--- src/rtl/alu_pkg.sv ---
// alu_pkg: opcode encodings and FSM states shared by the multi-cycle ALU.
package alu_pkg;
  localparam logic [2:0] OP_AND  = 3'b000;
  localparam logic [2:0] OP_OR   = 3'b001;
  localparam logic [2:0] OP_XOR  = 3'b010;
  localparam logic [2:0] OP_XNOR = 3'b011;
  localparam logic [2:0] OP_ADD  = 3'b100;
  localparam logic [2:0] OP_SUB  = 3'b101;
  localparam logic [2:0] OP_SLTU = 3'b110;
  localparam logic [2:0] OP_SLL  = 3'b111;
  typedef enum logic {IDLE, SHIFT} state_t;
endpackage

--- src/rtl/alu_mc_comb.sv ---
// alu_mc_comb: single-cycle result and ADD/SUB flags for every opcode except SLL.
module alu_mc_comb
  import alu_pkg::*;
#(
  parameter int WIDTH = 32
) (
  input  logic [WIDTH-1:0] a_i,
  input  logic [WIDTH-1:0] b_i,
  input  logic [2:0]       op_i,
  output logic [WIDTH-1:0] res_o,
  output logic             of_o,
  output logic             cf_o
);
  localparam int M = WIDTH - 1;
  logic [WIDTH:0] sum, dif;
  assign sum = {1'b0, a_i} + {1'b0, b_i};
  // The borrow out of the extended difference doubles as the SLTU answer.
  assign dif = {1'b0, a_i} - {1'b0, b_i};
  always_comb begin
    res_o = op_i == OP_AND  ? a_i & b_i :
            op_i == OP_OR   ? a_i | b_i :
            op_i == OP_XOR  ? a_i ^ b_i :
            op_i == OP_XNOR ? ~(a_i ^ b_i) :
            op_i == OP_ADD  ? sum[M:0] :
            op_i == OP_SUB  ? dif[M:0] :
            op_i == OP_SLTU ? WIDTH'(dif[WIDTH]) : '0;
    of_o  = op_i == OP_ADD ? (a_i[M] == b_i[M]) && (sum[M] != a_i[M]) :
            op_i == OP_SUB ? (a_i[M] != b_i[M]) && (dif[M] != a_i[M]) : 1'b0;
    cf_o  = op_i == OP_ADD ? sum[WIDTH] : op_i == OP_SUB ? dif[WIDTH] : 1'b0;
  end
endmodule

--- src/rtl/alu_mc.sv ---
// alu_mc: parametrised ALU with Start/Busy/Done handshake, registered result and flags,
// and a bit-serial SLL that shifts one position per clock.
module alu_mc
  import alu_pkg::*;
#(
  parameter int WIDTH = 32,
  parameter int CNT_W = $clog2(WIDTH) + 1
) (
  input  logic             CLK,
  input  logic             RST,
  input  logic             Start,
  input  logic [WIDTH-1:0] AA,
  input  logic [WIDTH-1:0] BB,
  input  logic [2:0]       ALU_OP,
  output logic             Busy,
  output logic             Done,
  output logic [WIDTH-1:0] F,
  output logic             ZF,
  output logic             OF,
  output logic             CF
);
  localparam logic [WIDTH-1:0] W_LIM   = WIDTH'(WIDTH);
  localparam logic [CNT_W-1:0] CNT_LIM = CNT_W'(WIDTH);
  state_t           state_q, state_d;
  logic [WIDTH-1:0] sr_q, sr_d, f_q, f_d, res;
  logic [CNT_W-1:0] cnt_q, cnt_d, n;
  logic             zf_q, zf_d, of_q, of_d, cf_q, cf_d, done_q, done_d, ov, cy;
  alu_mc_comb #(.WIDTH(WIDTH)) u_comb (
    .a_i(AA), .b_i(BB), .op_i(ALU_OP), .res_o(res), .of_o(ov), .cf_o(cy)
  );
  // Shifting more than WIDTH places only ever yields zero, so the count saturates.
  assign n = AA >= W_LIM ? CNT_LIM : CNT_W'(AA);
  always_comb begin
    state_d = state_q;
    sr_d    = sr_q;
    cnt_d   = cnt_q;
    f_d     = f_q;
    zf_d    = zf_q;
    of_d    = of_q;
    cf_d    = cf_q;
    done_d  = 1'b0;
    if (state_q == IDLE && Start && ALU_OP == OP_SLL) begin
      state_d = SHIFT;
      sr_d    = BB;
      cnt_d   = n;
    end else if (state_q == IDLE && Start) begin
      f_d    = res;
      zf_d   = res == '0;
      of_d   = ov;
      cf_d   = cy;
      done_d = 1'b1;
    end else if (state_q == SHIFT && cnt_q != '0) begin
      sr_d  = sr_q << 1;
      cnt_d = cnt_q - 1'b1;
    end else if (state_q == SHIFT) begin
      state_d = IDLE;
      f_d     = sr_q;
      zf_d    = sr_q == '0;
      of_d    = 1'b0;
      cf_d    = 1'b0;
      done_d  = 1'b1;
    end
  end
  always_ff @(posedge CLK) begin
    if (RST) begin
      state_q <= IDLE;
      sr_q    <= '0;
      cnt_q   <= '0;
      f_q     <= '0;
      zf_q    <= 1'b1;
      of_q    <= 1'b0;
      cf_q    <= 1'b0;
      done_q  <= 1'b0;
    end else begin
      state_q <= state_d;
      sr_q    <= sr_d;
      cnt_q   <= cnt_d;
      f_q     <= f_d;
      zf_q    <= zf_d;
      of_q    <= of_d;
      cf_q    <= cf_d;
      done_q  <= done_d;
    end
  end
  assign Busy = state_q == SHIFT;
  assign Done = done_q;
  assign F    = f_q;
  assign ZF   = zf_q;
  assign OF   = of_q;
  assign CF   = cf_q;
endmodule

--- config.mk ---
export PLATFORM = asap7
export DESIGN_NAME = alu_mc
export DESIGN_NICKNAME = d
export VERILOG_FILES = /design/src/rtl/alu_pkg.sv /design/src/rtl/alu_mc_comb.sv /design/src/rtl/alu_mc.sv
export SDC_FILE = /design/constraint.sdc
export NUM_CORES = 1
export LEC_CHECK = 0
export BUFFER_PORTS_ARGS = -buffer_cell BUFx4_ASAP7_75t_R
export CAP_MARGIN = 20
export CORE_UTILIZATION = 45
export CORNER = WC
export DETAILED_ROUTE_END_ITERATION = 6
export GPL_TIMING_DRIVEN = 0
export PLACE_DENSITY = 0.66
export SYNTH_ARGS = -nofsm -noshare
export SYNTH_HDL_FRONTEND = slang
export SYNTH_SLANG_ARGS = --single-unit
--- constraint.sdc ---
# times in ps, capacitances in fF
create_clock -name CLK -period 1670 [get_ports CLK]
set_input_delay 167 -clock CLK [delete_from_list [all_inputs] [get_ports CLK]]
set_output_delay 167 -clock CLK [all_outputs]
set_load 5 [all_outputs]
--- asap7_excerpts/config.mk ---
# Excerpt of asap7/config.mk
# A value set with ?= is a default, which the design's own settings replace.
export DONT_USE_CELLS          = *x1p*_ASAP7* *xp*_ASAP7*
export DONT_USE_CELLS          += SDF* ICG*
export MIN_ROUTING_LAYER       ?= M2
export MIN_CLK_ROUTING_LAYER   ?= M4
export MAX_ROUTING_LAYER       ?= M7
--- asap7_excerpts/tech.lef ---
# Excerpt of asap7/lef/asap7_tech_1x_201209.lef
LAYER M1
  TYPE ROUTING ;
  DIRECTION VERTICAL ;
  PITCH 0.036 ;
  WIDTH 0.018 ;
END M1
LAYER M2
  TYPE ROUTING ;
  DIRECTION HORIZONTAL ;
  WIDTH 0.018 ;
  PITCH 0.045 0.036 ;
END M2
LAYER M3
  TYPE ROUTING ;
  DIRECTION VERTICAL ;
  PITCH 0.036 ;
  WIDTH 0.018 ;
END M3
LAYER M4
  TYPE ROUTING ;
  DIRECTION HORIZONTAL ;
  PITCH 0.048 ;
  WIDTH 0.024 ;
END M4
LAYER M5
  TYPE ROUTING ;
  DIRECTION VERTICAL ;
  PITCH 0.048 ;
  WIDTH 0.024 ;
END M5
LAYER M6
  TYPE ROUTING ;
  DIRECTION HORIZONTAL ;
  PITCH 0.064 ;
  WIDTH 0.032 ;
END M6
LAYER M7
  TYPE ROUTING ;
  DIRECTION VERTICAL ;
  PITCH 0.064 ;
  WIDTH 0.032 ;
  TYPE ROUTING ;
  DIRECTION VERTICAL ;
END M7
# Excerpt of asap7/lef/asap7sc7p5t_28_R_1x_220121a.lef
SITE asap7sc7p5t
  CLASS CORE ;
  SIZE 0.054 BY 0.270 ;
END asap7sc7p5t
--- asap7_excerpts/setRC.tcl ---
# Excerpt of asap7/setRC.tcl
# kohm/um and fF/um, for estimates until the routed wires are extracted.
set_layer_rc -layer M2 -resistance 4.62311E-02 -capacitance 1.84542E-01
set_layer_rc -layer M3 -resistance 3.63251E-02 -capacitance 1.53955E-01
set_layer_rc -layer M4 -resistance 2.03083E-02 -capacitance 1.89434E-01
set_layer_rc -layer M5 -resistance 1.93005E-02 -capacitance 1.71593E-01
set_layer_rc -layer M6 -resistance 1.18619E-02 -capacitance 1.76146E-01
set_layer_rc -layer M7 -resistance 1.25311E-02 -capacitance 1.47030E-01
set_wire_rc -signal -resistance 3.23151E-02 -capacitance 1.73323E-01
set_wire_rc -clock -resistance 5.13971E-02 -capacitance 1.44549E-01
--- asap7_excerpts/cells.lib ---
/* Excerpt of the cell library that the flow read, with its values unchanged. Cells: for some kinds
   of gate, the type with the most total area after synthesis. It also covers part of the worst
   setup path after layout. Some of that path's arcs have their delay table, with only the index
   points near the path's slews and loads. Further tables are examples, with their first few index
   points only. All files have the units and conditions of the first. Everything else is left out.
   */
/* asap7/lib/NLDM/asap7sc7p5t_AO_RVT_SS_nldm_211120.lib.gz */
library (asap7sc7p5t_AO_RVT_SS_nldm_211120) {
  delay_model : table_lookup;
  capacitive_load_unit (1,ff);
  leakage_power_unit : "1pW";
  time_unit : "1ps";
  voltage_unit : "1V";
  input_threshold_pct_fall : 50;
  input_threshold_pct_rise : 50;
  nom_temperature : 100;
  nom_voltage : 0.63;
  output_threshold_pct_fall : 50;
  output_threshold_pct_rise : 50;
  slew_lower_threshold_pct_fall : 10;
  slew_lower_threshold_pct_rise : 10;
  slew_upper_threshold_pct_fall : 90;
  slew_upper_threshold_pct_rise : 90;
  operating_conditions (PVT_0P63V_100C) {
    process : 1;
    temperature : 100;
    voltage : 0.63;
  }
  lu_table_template (delay_template_7x7_x1) {
    variable_1 : input_net_transition;
    variable_2 : total_output_net_capacitance;
  }
  power_lut_template (power_template_7x7_x1) {
    variable_1 : input_transition_time;
    variable_2 : total_output_net_capacitance;
  }
  cell (AO21x1_ASAP7_75t_R) {
    area : 0.08748;
    leakage_power () {
      value : 1595.57;
    }
    pin (Y) {
      direction : output;
      function : "(A1 * A2) + (B)";
      timing () {
        related_pin : "A2";
        timing_sense : positive_unate;
        timing_type : combinational;
        cell_rise (delay_template_7x7_x1) {
          index_1 ("20, 40");
          index_2 ("1.44, 2.88, 5.76");
          values ( \
            "34.4322, 44.0687, 62.605", \
            "40.0565, 49.6817, 68.3356" \
          );
        }
      }
      internal_power () {
        related_pin : "B";
        when : "(!A1 * !A2)";
        rise_power (power_template_7x7_x1) {
          index_1 ("5, 10");
          index_2 ("0.72, 1.44, 2.88");
          values ( \
            "0.0825674, 0.085276, 0.087346", \
            "0.0801757, 0.0829891, 0.0852547" \
          );
        }
      }
    }
    pin (A1) {
      direction : input;
      capacitance : 0.514506;
      rise_capacitance : 0.514506;
      fall_capacitance : 0.50706;
    }
    pin (A2) {
      direction : input;
      capacitance : 0.528252;
      rise_capacitance : 0.528014;
      fall_capacitance : 0.528252;
    }
    pin (B) {
      direction : input;
      capacitance : 0.529141;
      rise_capacitance : 0.525341;
      fall_capacitance : 0.529141;
    }
  }
}
/* asap7/lib/NLDM/asap7sc7p5t_INVBUF_RVT_SS_nldm_220122.lib.gz */
library (asap7sc7p5t_INVBUF_RVT_SS_nldm_211120) {
  lu_table_template (delay_template_7x7_x1) {
    variable_1 : input_net_transition;
    variable_2 : total_output_net_capacitance;
  }
  cell (BUFx2_ASAP7_75t_R) {
    area : 0.0729;
    pin (Y) {
      direction : output;
      function : "A";
      timing () {
        related_pin : "A";
        timing_sense : positive_unate;
        timing_type : combinational;
        cell_fall (delay_template_7x7_x1) {
          index_1 ("5, 10, 20");
          index_2 ("5.76, 11.52");
          values ( \
            "40.2369, 54.6986", \
            "41.8852, 56.3616", \
            "45.5072, 60.0092" \
          );
        }
      }
    }
    pin (A) {
      direction : input;
      capacitance : 0.5065;
      rise_capacitance : 0.5065;
      fall_capacitance : 0.506375;
    }
  }
  cell (INVx1_ASAP7_75t_R) {
    area : 0.04374;
    pin (Y) {
      direction : output;
      function : "!A";
      timing () {
        related_pin : "A";
        timing_sense : negative_unate;
        timing_type : combinational;
        cell_rise (delay_template_7x7_x1) {
          index_1 ("20, 40, 80");
          index_2 ("1.44, 2.88");
          values ( \
            "20.0288, 29.3156", \
            "26.8262, 36.9058", \
            "36.0015, 49.924" \
          );
        }
      }
    }
    pin (A) {
      direction : input;
      capacitance : 0.578766;
      rise_capacitance : 0.578766;
      fall_capacitance : 0.578112;
    }
  }
}
/* asap7/lib/NLDM/asap7sc7p5t_OA_RVT_SS_nldm_211120.lib.gz */
library (asap7sc7p5t_OA_RVT_SS_nldm_211120) {
  lu_table_template (delay_template_7x7_x1) {
    variable_1 : input_net_transition;
    variable_2 : total_output_net_capacitance;
  }
  cell (OA211x2_ASAP7_75t_R) {
    area : 0.11664;
    pin (Y) {
      direction : output;
      function : "(A1 * B * C) + (A2 * B * C)";
      timing () {
        related_pin : "A1";
        timing_sense : positive_unate;
        timing_type : combinational;
        cell_rise (delay_template_7x7_x1) {
          index_1 ("20, 40, 80");
          index_2 ("1.44, 2.88");
          values ( \
            "42.1827, 48.7102", \
            "48.538, 54.9962", \
            "59.4174, 65.9883" \
          );
        }
      }
    }
    pin (A1) {
      direction : input;
      capacitance : 0.452518;
      rise_capacitance : 0.450054;
      fall_capacitance : 0.452518;
    }
    pin (A2) {
      direction : input;
      capacitance : 0.481403;
      rise_capacitance : 0.481403;
      fall_capacitance : 0.480953;
    }
    pin (B) {
      direction : input;
      capacitance : 0.364942;
      rise_capacitance : 0.364942;
      fall_capacitance : 0.359935;
    }
    pin (C) {
      direction : input;
      capacitance : 0.375156;
      rise_capacitance : 0.375156;
      fall_capacitance : 0.368269;
    }
  }
}
/* asap7/lib/NLDM/asap7sc7p5t_SEQ_RVT_SS_nldm_220123.lib */
library (asap7sc7p5t_SEQ_RVT_SS_nldm_220123) {
  power_lut_template (passive_power_template_7x1) {
    variable_1 : input_transition_time;
  }
  cell (DFFHQNx1_ASAP7_75t_R) {
    area : 0.2916;
    leakage_power () {
      value : 3148.24;
    }
    pin (QN) {
      direction : output;
      function : "IQN";
    }
    pin (CLK) {
      direction : input;
      capacitance : 0.446638;
      rise_capacitance : 0.446567;
      fall_capacitance : 0.446638;
      internal_power () {
        when : "(!D * !QN)";
        fall_power (passive_power_template_7x1) {
          index_1 ("5, 10, 20");
          values ( \
            "0.451302, 0.449199, 0.445102" \
          );
        }
      }
    }
    pin (D) {
      direction : input;
      capacitance : 0.524726;
      rise_capacitance : 0.524726;
      fall_capacitance : 0.518657;
    }
    ff (IQN,IQNN) {
      clocked_on : "CLK";
      next_state : "!D";
    }
  }
}
/* asap7/lib/NLDM/asap7sc7p5t_SIMPLE_RVT_SS_nldm_211120.lib.gz */
library (asap7sc7p5t_SIMPLE_RVT_SS_nldm_211120) {
  lu_table_template (delay_template_7x7_x1) {
    variable_1 : input_net_transition;
    variable_2 : total_output_net_capacitance;
  }
  cell (AND2x2_ASAP7_75t_R) {
    area : 0.08748;
    leakage_power () {
      value : 2258.46;
    }
    pin (Y) {
      direction : output;
      function : "(A * B)";
    }
    pin (A) {
      direction : input;
      capacitance : 0.447496;
      rise_capacitance : 0.447496;
      fall_capacitance : 0.437154;
    }
    pin (B) {
      direction : input;
      capacitance : 0.490388;
      rise_capacitance : 0.489888;
      fall_capacitance : 0.490388;
    }
  }
  cell (AND4x1_ASAP7_75t_R) {
    area : 0.10206;
    pin (Y) {
      direction : output;
      function : "(A * B * C * D)";
      timing () {
        related_pin : "D";
        timing_sense : positive_unate;
        timing_type : combinational;
        cell_rise (delay_template_7x7_x1) {
          index_1 ("20, 40, 80");
          index_2 ("0.72, 1.44, 2.88");
          values ( \
            "46.4281, 52.9465, 63.9305", \
            "49.7909, 56.275, 67.2258", \
            "55.1889, 61.8948, 73.0476" \
          );
        }
      }
    }
    pin (A) {
      direction : input;
      capacitance : 0.553061;
      rise_capacitance : 0.552403;
      fall_capacitance : 0.553061;
    }
    pin (B) {
      direction : input;
      capacitance : 0.510941;
      rise_capacitance : 0.510941;
      fall_capacitance : 0.502132;
    }
    pin (C) {
      direction : input;
      capacitance : 0.507309;
      rise_capacitance : 0.507309;
      fall_capacitance : 0.496968;
    }
    pin (D) {
      direction : input;
      capacitance : 0.526481;
      rise_capacitance : 0.526481;
      fall_capacitance : 0.514802;
    }
  }
  cell (NAND2x1_ASAP7_75t_R) {
    area : 0.08748;
    leakage_power () {
      value : 1019.9;
    }
    pin (Y) {
      direction : output;
      function : "(!A) + (!B)";
    }
    pin (A) {
      direction : input;
      capacitance : 0.924899;
      rise_capacitance : 0.924899;
      fall_capacitance : 0.89242;
    }
    pin (B) {
      direction : input;
      capacitance : 0.924444;
      rise_capacitance : 0.924352;
      fall_capacitance : 0.924444;
    }
  }
}
Cells and area after synthesis, for the excerpt's cell types --
Cells by type:
- DFFHQNx1 | number 75, total area 21.870 um^2
- AO21x1 | number 143, total area 12.510 um^2
- AND2x2 | number 130, total area 11.372 um^2
- NAND2x1 | number 120, total area 10.498 um^2
- OA211x2 | number 87, total area 10.148 um^2
- BUFx2 | number 123, total area 8.967 um^2
- INVx1 | number 118, total area 5.161 um^2
- AND4x1 | number 22, total area 2.245 um^2
- types not in the excerpt (42) | number 643, total area 78.936 um^2
- all cells | number 1461, total area 161.707 um^2

Cell delays on the worst setup path of the routed design --
Loads are pin plus wire capacitance. Wire resistance can move a delay away from a plain table lookup.
Launch: kind input to register, input arrival 167.0 ps
Arcs:
- BUFx4 | timing arc A to Y, transitions fall to fall, wire delay to the input 0.0 ps, input slew 0.1 ps, fanout 2, load capacitance 2.64 fF, arc delay 37.6 ps, arrival at the output 204.7 ps
- BUFx2 | timing arc A to Y, transitions fall to fall, wire delay to the input 0.2 ps, input slew 19.8 ps, fanout 8, load capacitance 6.18 fF, arc delay 46.2 ps, arrival at the output 251.0 ps
- INVx1 | timing arc A to Y, transitions fall to rise, wire delay to the input 0.5 ps, input slew 39.2 ps, fanout 2, load capacitance 2.78 fF, arc delay 35.8 ps, arrival at the output 287.3 ps
- FAx1 | timing arc A to CON, transitions rise to fall, wire delay to the input 0.1 ps, input slew 48.4 ps, fanout 2, load capacitance 1.19 fF, arc delay 36.8 ps, arrival at the output 324.3 ps
- INVx1 | timing arc A to Y, transitions fall to rise, wire delay to the input 0.1 ps, input slew 44.5 ps, fanout 2, load capacitance 1.72 fF, arc delay 29.8 ps, arrival at the output 354.2 ps
- MAJx2 | timing arc C to Y, transitions rise to rise, wire delay to the input 0.2 ps, input slew 36.2 ps, fanout 2, load capacitance 2.31 fF, arc delay 45.1 ps, arrival at the output 399.4 ps
- AO21x1 | timing arc A2 to Y, transitions rise to rise, wire delay to the input 0.4 ps, input slew 27.1 ps, fanout 3, load capacitance 2.58 fF, arc delay 43.9 ps, arrival at the output 443.8 ps
- OA211x2 | timing arc A1 to Y, transitions rise to rise, wire delay to the input 0.3 ps, input slew 44.2 ps, fanout 1, load capacitance 0.66 fF, arc delay 46.2 ps, arrival at the output 490.2 ps
- AO21x1 | timing arc B to Y, transitions rise to rise, wire delay to the input 0.0 ps, input slew 19.4 ps, fanout 1, load capacitance 0.68 fF, arc delay 24.5 ps, arrival at the output 514.7 ps
- AND4x1 | timing arc A to Y, transitions rise to rise, wire delay to the input 0.1 ps, input slew 17.0 ps, fanout 2, load capacitance 2.78 fF, arc delay 58.2 ps, arrival at the output 573.0 ps
- AND5x1 | timing arc B to Y, transitions rise to rise, wire delay to the input 0.8 ps, input slew 52.0 ps, fanout 1, load capacitance 1.26 fF, arc delay 68.2 ps, arrival at the output 642.1 ps
- AND5x2 | timing arc C to Y, transitions rise to rise, wire delay to the input 0.2 ps, input slew 32.5 ps, fanout 1, load capacitance 0.82 fF, arc delay 59.7 ps, arrival at the output 702.0 ps
- AND4x1 | timing arc A to Y, transitions rise to rise, wire delay to the input 0.1 ps, input slew 22.3 ps, fanout 1, load capacitance 1.01 fF, arc delay 45.8 ps, arrival at the output 747.9 ps
- AND5x1 | timing arc B to Y, transitions rise to rise, wire delay to the input 0.1 ps, input slew 27.4 ps, fanout 1, load capacitance 0.85 fF, arc delay 59.9 ps, arrival at the output 807.9 ps
- AND4x1 | timing arc D to Y, transitions rise to rise, wire delay to the input 0.1 ps, input slew 27.6 ps, fanout 1, load capacitance 0.96 fF, arc delay 49.9 ps, arrival at the output 857.8 ps
- AO31x2 | timing arc A3 to Y, transitions rise to rise, wire delay to the input 0.0 ps, input slew 26.8 ps, fanout 1, load capacitance 0.56 fF, arc delay 31.7 ps, arrival at the output 889.6 ps
At the end point: data arrival time 889.6 ps, data required time 1741.8 ps, setup slack 852.1 ps

==> key figures <==
Status
  • Status: complete, no violations

Die
  • Die width: roughly 21 um
  • Initial core utilization: a little under half
  • IO Count: 107
  • Core Area: between 300 and 400 um^2
  • Core Rows: 69
  • Chip height: between 20 and 25 um
  • Die area: approximately 440 um^2

Setup path
  • CP max FO: 8
  • Crit path DAT: between 800 and 900 ps
  • Crit Path Class: primary input to register
  • Reg2Reg Depth: 9
  • Startpoint types: primary input
  • Setup crit end kind: register
  • CP Data Required Time: approximately 1700 ps

Routing
  • DRC Markers: 0
  • Initial DRC count: approximately 370
  • M3 Routed Length: approximately 2400 um
  • DR vias: about 15k
  • Routed WL per cell: a little under 3 um
  • Via density: a little under 9
  • First drt pass iteration count: 6
  • Routed length on M4: 628 um
  • Drt total wl: about 4900 um
  • M2 Wirelength: 1839 um
  • Final ANT Viol Nets: 0

Logic synthesis
  • Top FF cell, synth: DFFHQNx1
  • Post-synthesis sequential area ratio: 13.52%
  • Syn. warnings: 1
  • Synth top area cells: DFFHQNx1, AO21x1, AND2x2
  • FFs w/ async S/R, synth: 0%
  • Synth Register Bits: 75
  • Mapped Nets: between 1.5k and 2k
  • Top-area cell type share of the netlist area: 13.52%
  • Cells after Synth: roughly 1.5k
  • Synth unique cells: 50
  • Avg Inst Size Synth: 0.1107 um^2
  • Synth area leader: DFFHQNx1
  • Mapped Area: ~160 um^2

STA
  • Worst-Margin Slew: between 100 and 150 ps
  • Hold Fails Final Rpt: 0
  • Max Fclk: roughly 1200 MHz
  • Setup TNS: 0 ps
  • RSZ-0062 raised after global routing: false
  • Final period util: around 50%
  • Final hold slack: around 86 ps
  • Max-slew violation count: 0
  • Post-layout min period: 817.9 ps
  • Final Skew: roughly 8.3 ps
  • Setup WS post-layout: ~850 ps
  • Endpoints failing setup: 0
  • Slew headroom: 61.20%

Clock network
  • CTS tree: built
  • Inserted Clock Buffers: 9
  • Number of gates resized after cts: 0
  • Clk Latency, worst-skew pair: ~96 ps
  • Hold_buf cts: 0
  • H-tree Lvls: 3
  • CTS root buffer: BUFx4
  • Bufs on Longest Clock Path: 2
  • Post-CTS setup buffer count: 0
  • Clk slew on worst S/H paths: approximately 36 ps
  • Clock sink total: 75

Placement
  • Post-place setup slack: 759.8 ps
  • Placer Congestion: 0.6283
  • Detailed placer's ending HPWL: between 4000 and 5000 um
  • Port buffer count: 65

Global routing
  • Global Route Usage Sum: between 10% and 20%
  • Largest net degree at the start of global routing: 14
  • GR Overflow Total: 0
  • First-pass GRT wire length: between 7000 and 8000 um
  • Vias in the first global route: 12.43k

Worst hold path
  • Hold depth: 1
  • Hold Crit Class: register to register

Power and ir drop
  • Peak VDD IR: between 0.3 and 0.4 mV
  • Power per cell area: 974.2 mW/mm^2
  • Pleak: between 2000 and 2500 nW

Layout
  • Commonest non-fill, non-tap cell in the layout: AO21x1
  • Area Growth Syn to Fin: 7.475%
  • Ant diodes: 0
  • Most frequent cells in the layout: AO21x1, AND2x2, BUFx2
  • Final layout net count: roughly 1.6k
  • Fraction of layout cells with a size suffix above 1: a little under half

Job
  • Max-Cap Viols: 0
==> cells by family (layout without fill, tap and decap cells) <==
family	after synthesis	count (layout)	synth area share, %
AO/OA/AOI/OAI	503	503	36.47
XOR/XNOR	64	64	6.384
adder cells (fa/ha/maj)	60	60	4.959
buffers and inverters	269	349	11.03
flip-flops	75	75	13.52
AND/OR/NAND/NOR	490	490	27.64
==> critical path, stage by stage <==
cell	delay (ps)
BUFx4	38
BUFx2	46
INVx1	36
FAx1	37
INVx1	30
MAJx2	45
AO21x1	44
OA211x2	46
AO21x1	25
AND4x1	58
AND5x1	68
AND5x2	60
AND4x1	46
AND5x1	60
AND4x1	50
AO31x2	32
==> routing by layer <==
metal | global-route usage, % | up-vias | share of wire, %
M7 | 0 | - | 0
M6 | 0 | 0 | 0
M5 | 1.769 | 0 | 1.9
M4 | 3.146 | 99 | 13
M3 | 27.31 | 1150 | 48
M2 | 31.68 | 7953 | 37
M1 | - | 5334 | -
==> Yosys cell counts, drive strengths merged (2+ instances only) <==
library cell	count
BUF	151
AO21	144
AND2	130
NAND2	121
INV	118
OA211	87
DFFHQN	75
OA21	75
AND3	65
MAJ	58
NOR2	52
OR3	41
AOI21	34
XNOR2	34
AO221	32
XOR2	30
OAI21	29
AND4	24
AOI211	23
OR2	22
AO32	21
OR4	15
AOI22	11
AND5	10
AO22	10
AO31	10
OA22	8
AOI221	7
NAND3	6
OAI22	5
AO211	3
FA	2
NOR3	2
OA31	2
OR5	2
==> cell type report <==
cell class / instances / area [um^2]
clock buffer: 9 / 0.9185
fill: 1991 / 178.3
timing repair buffer: 65 / 6.634
buffer: 151 / 12.67
clock inverter: 6 / 0.5103
sequential: 75 / 21.87
tap: 138 / 4.024
inverter: 118 / 5.161
multi-input combinational: 1117 / 122.0
==> through the flow <==
| step | instances | instance area, um^2 | total power [mW] | util (%) |
|---|---|---|---|---|
| after global routing | 1679 | 173.8 | 0.1736 | 49.36 |
| final | 1679 | 173.8 | 0.1693 | 49.36 |
| after floorplan | 1461 | 161.7 | 0.1274 | - |
| after detailed placement | 1664 | 172.4 | 0.1448 | 48.95 |
| after CTS | 1679 | 173.8 | 0.1680 | 49.36 |
| after global placement | 1664 | 172.4 | 0.1444 | 48.95 |
==> sequential cells by signal, summed over array words and instances, names as in the netlist <==
register and flops:
OF 1, sr_q 32, Busy 1, CF 1
Done 1, cnt_q 6, F 32, ZF 1
==> power by group <==
group	internal, mW	leakage [nW]	switching (mW)
clock	0.00907	23.0	0.0157
sequential	0.0453	198	0.00194
combinational	0.0446	1870	0.0506
total	0.0989	2090	0.0683
==> final timing paths <==
check | start | endpoint | slack (ps)
max | AA[1] | ZF | 852
min | F[0] | F[0] | 86
max reg2reg | cnt_q[0] | ZF | 1028
min reg2reg | F[0] | F[0] | 86
(Power assumes the default switching activity.)
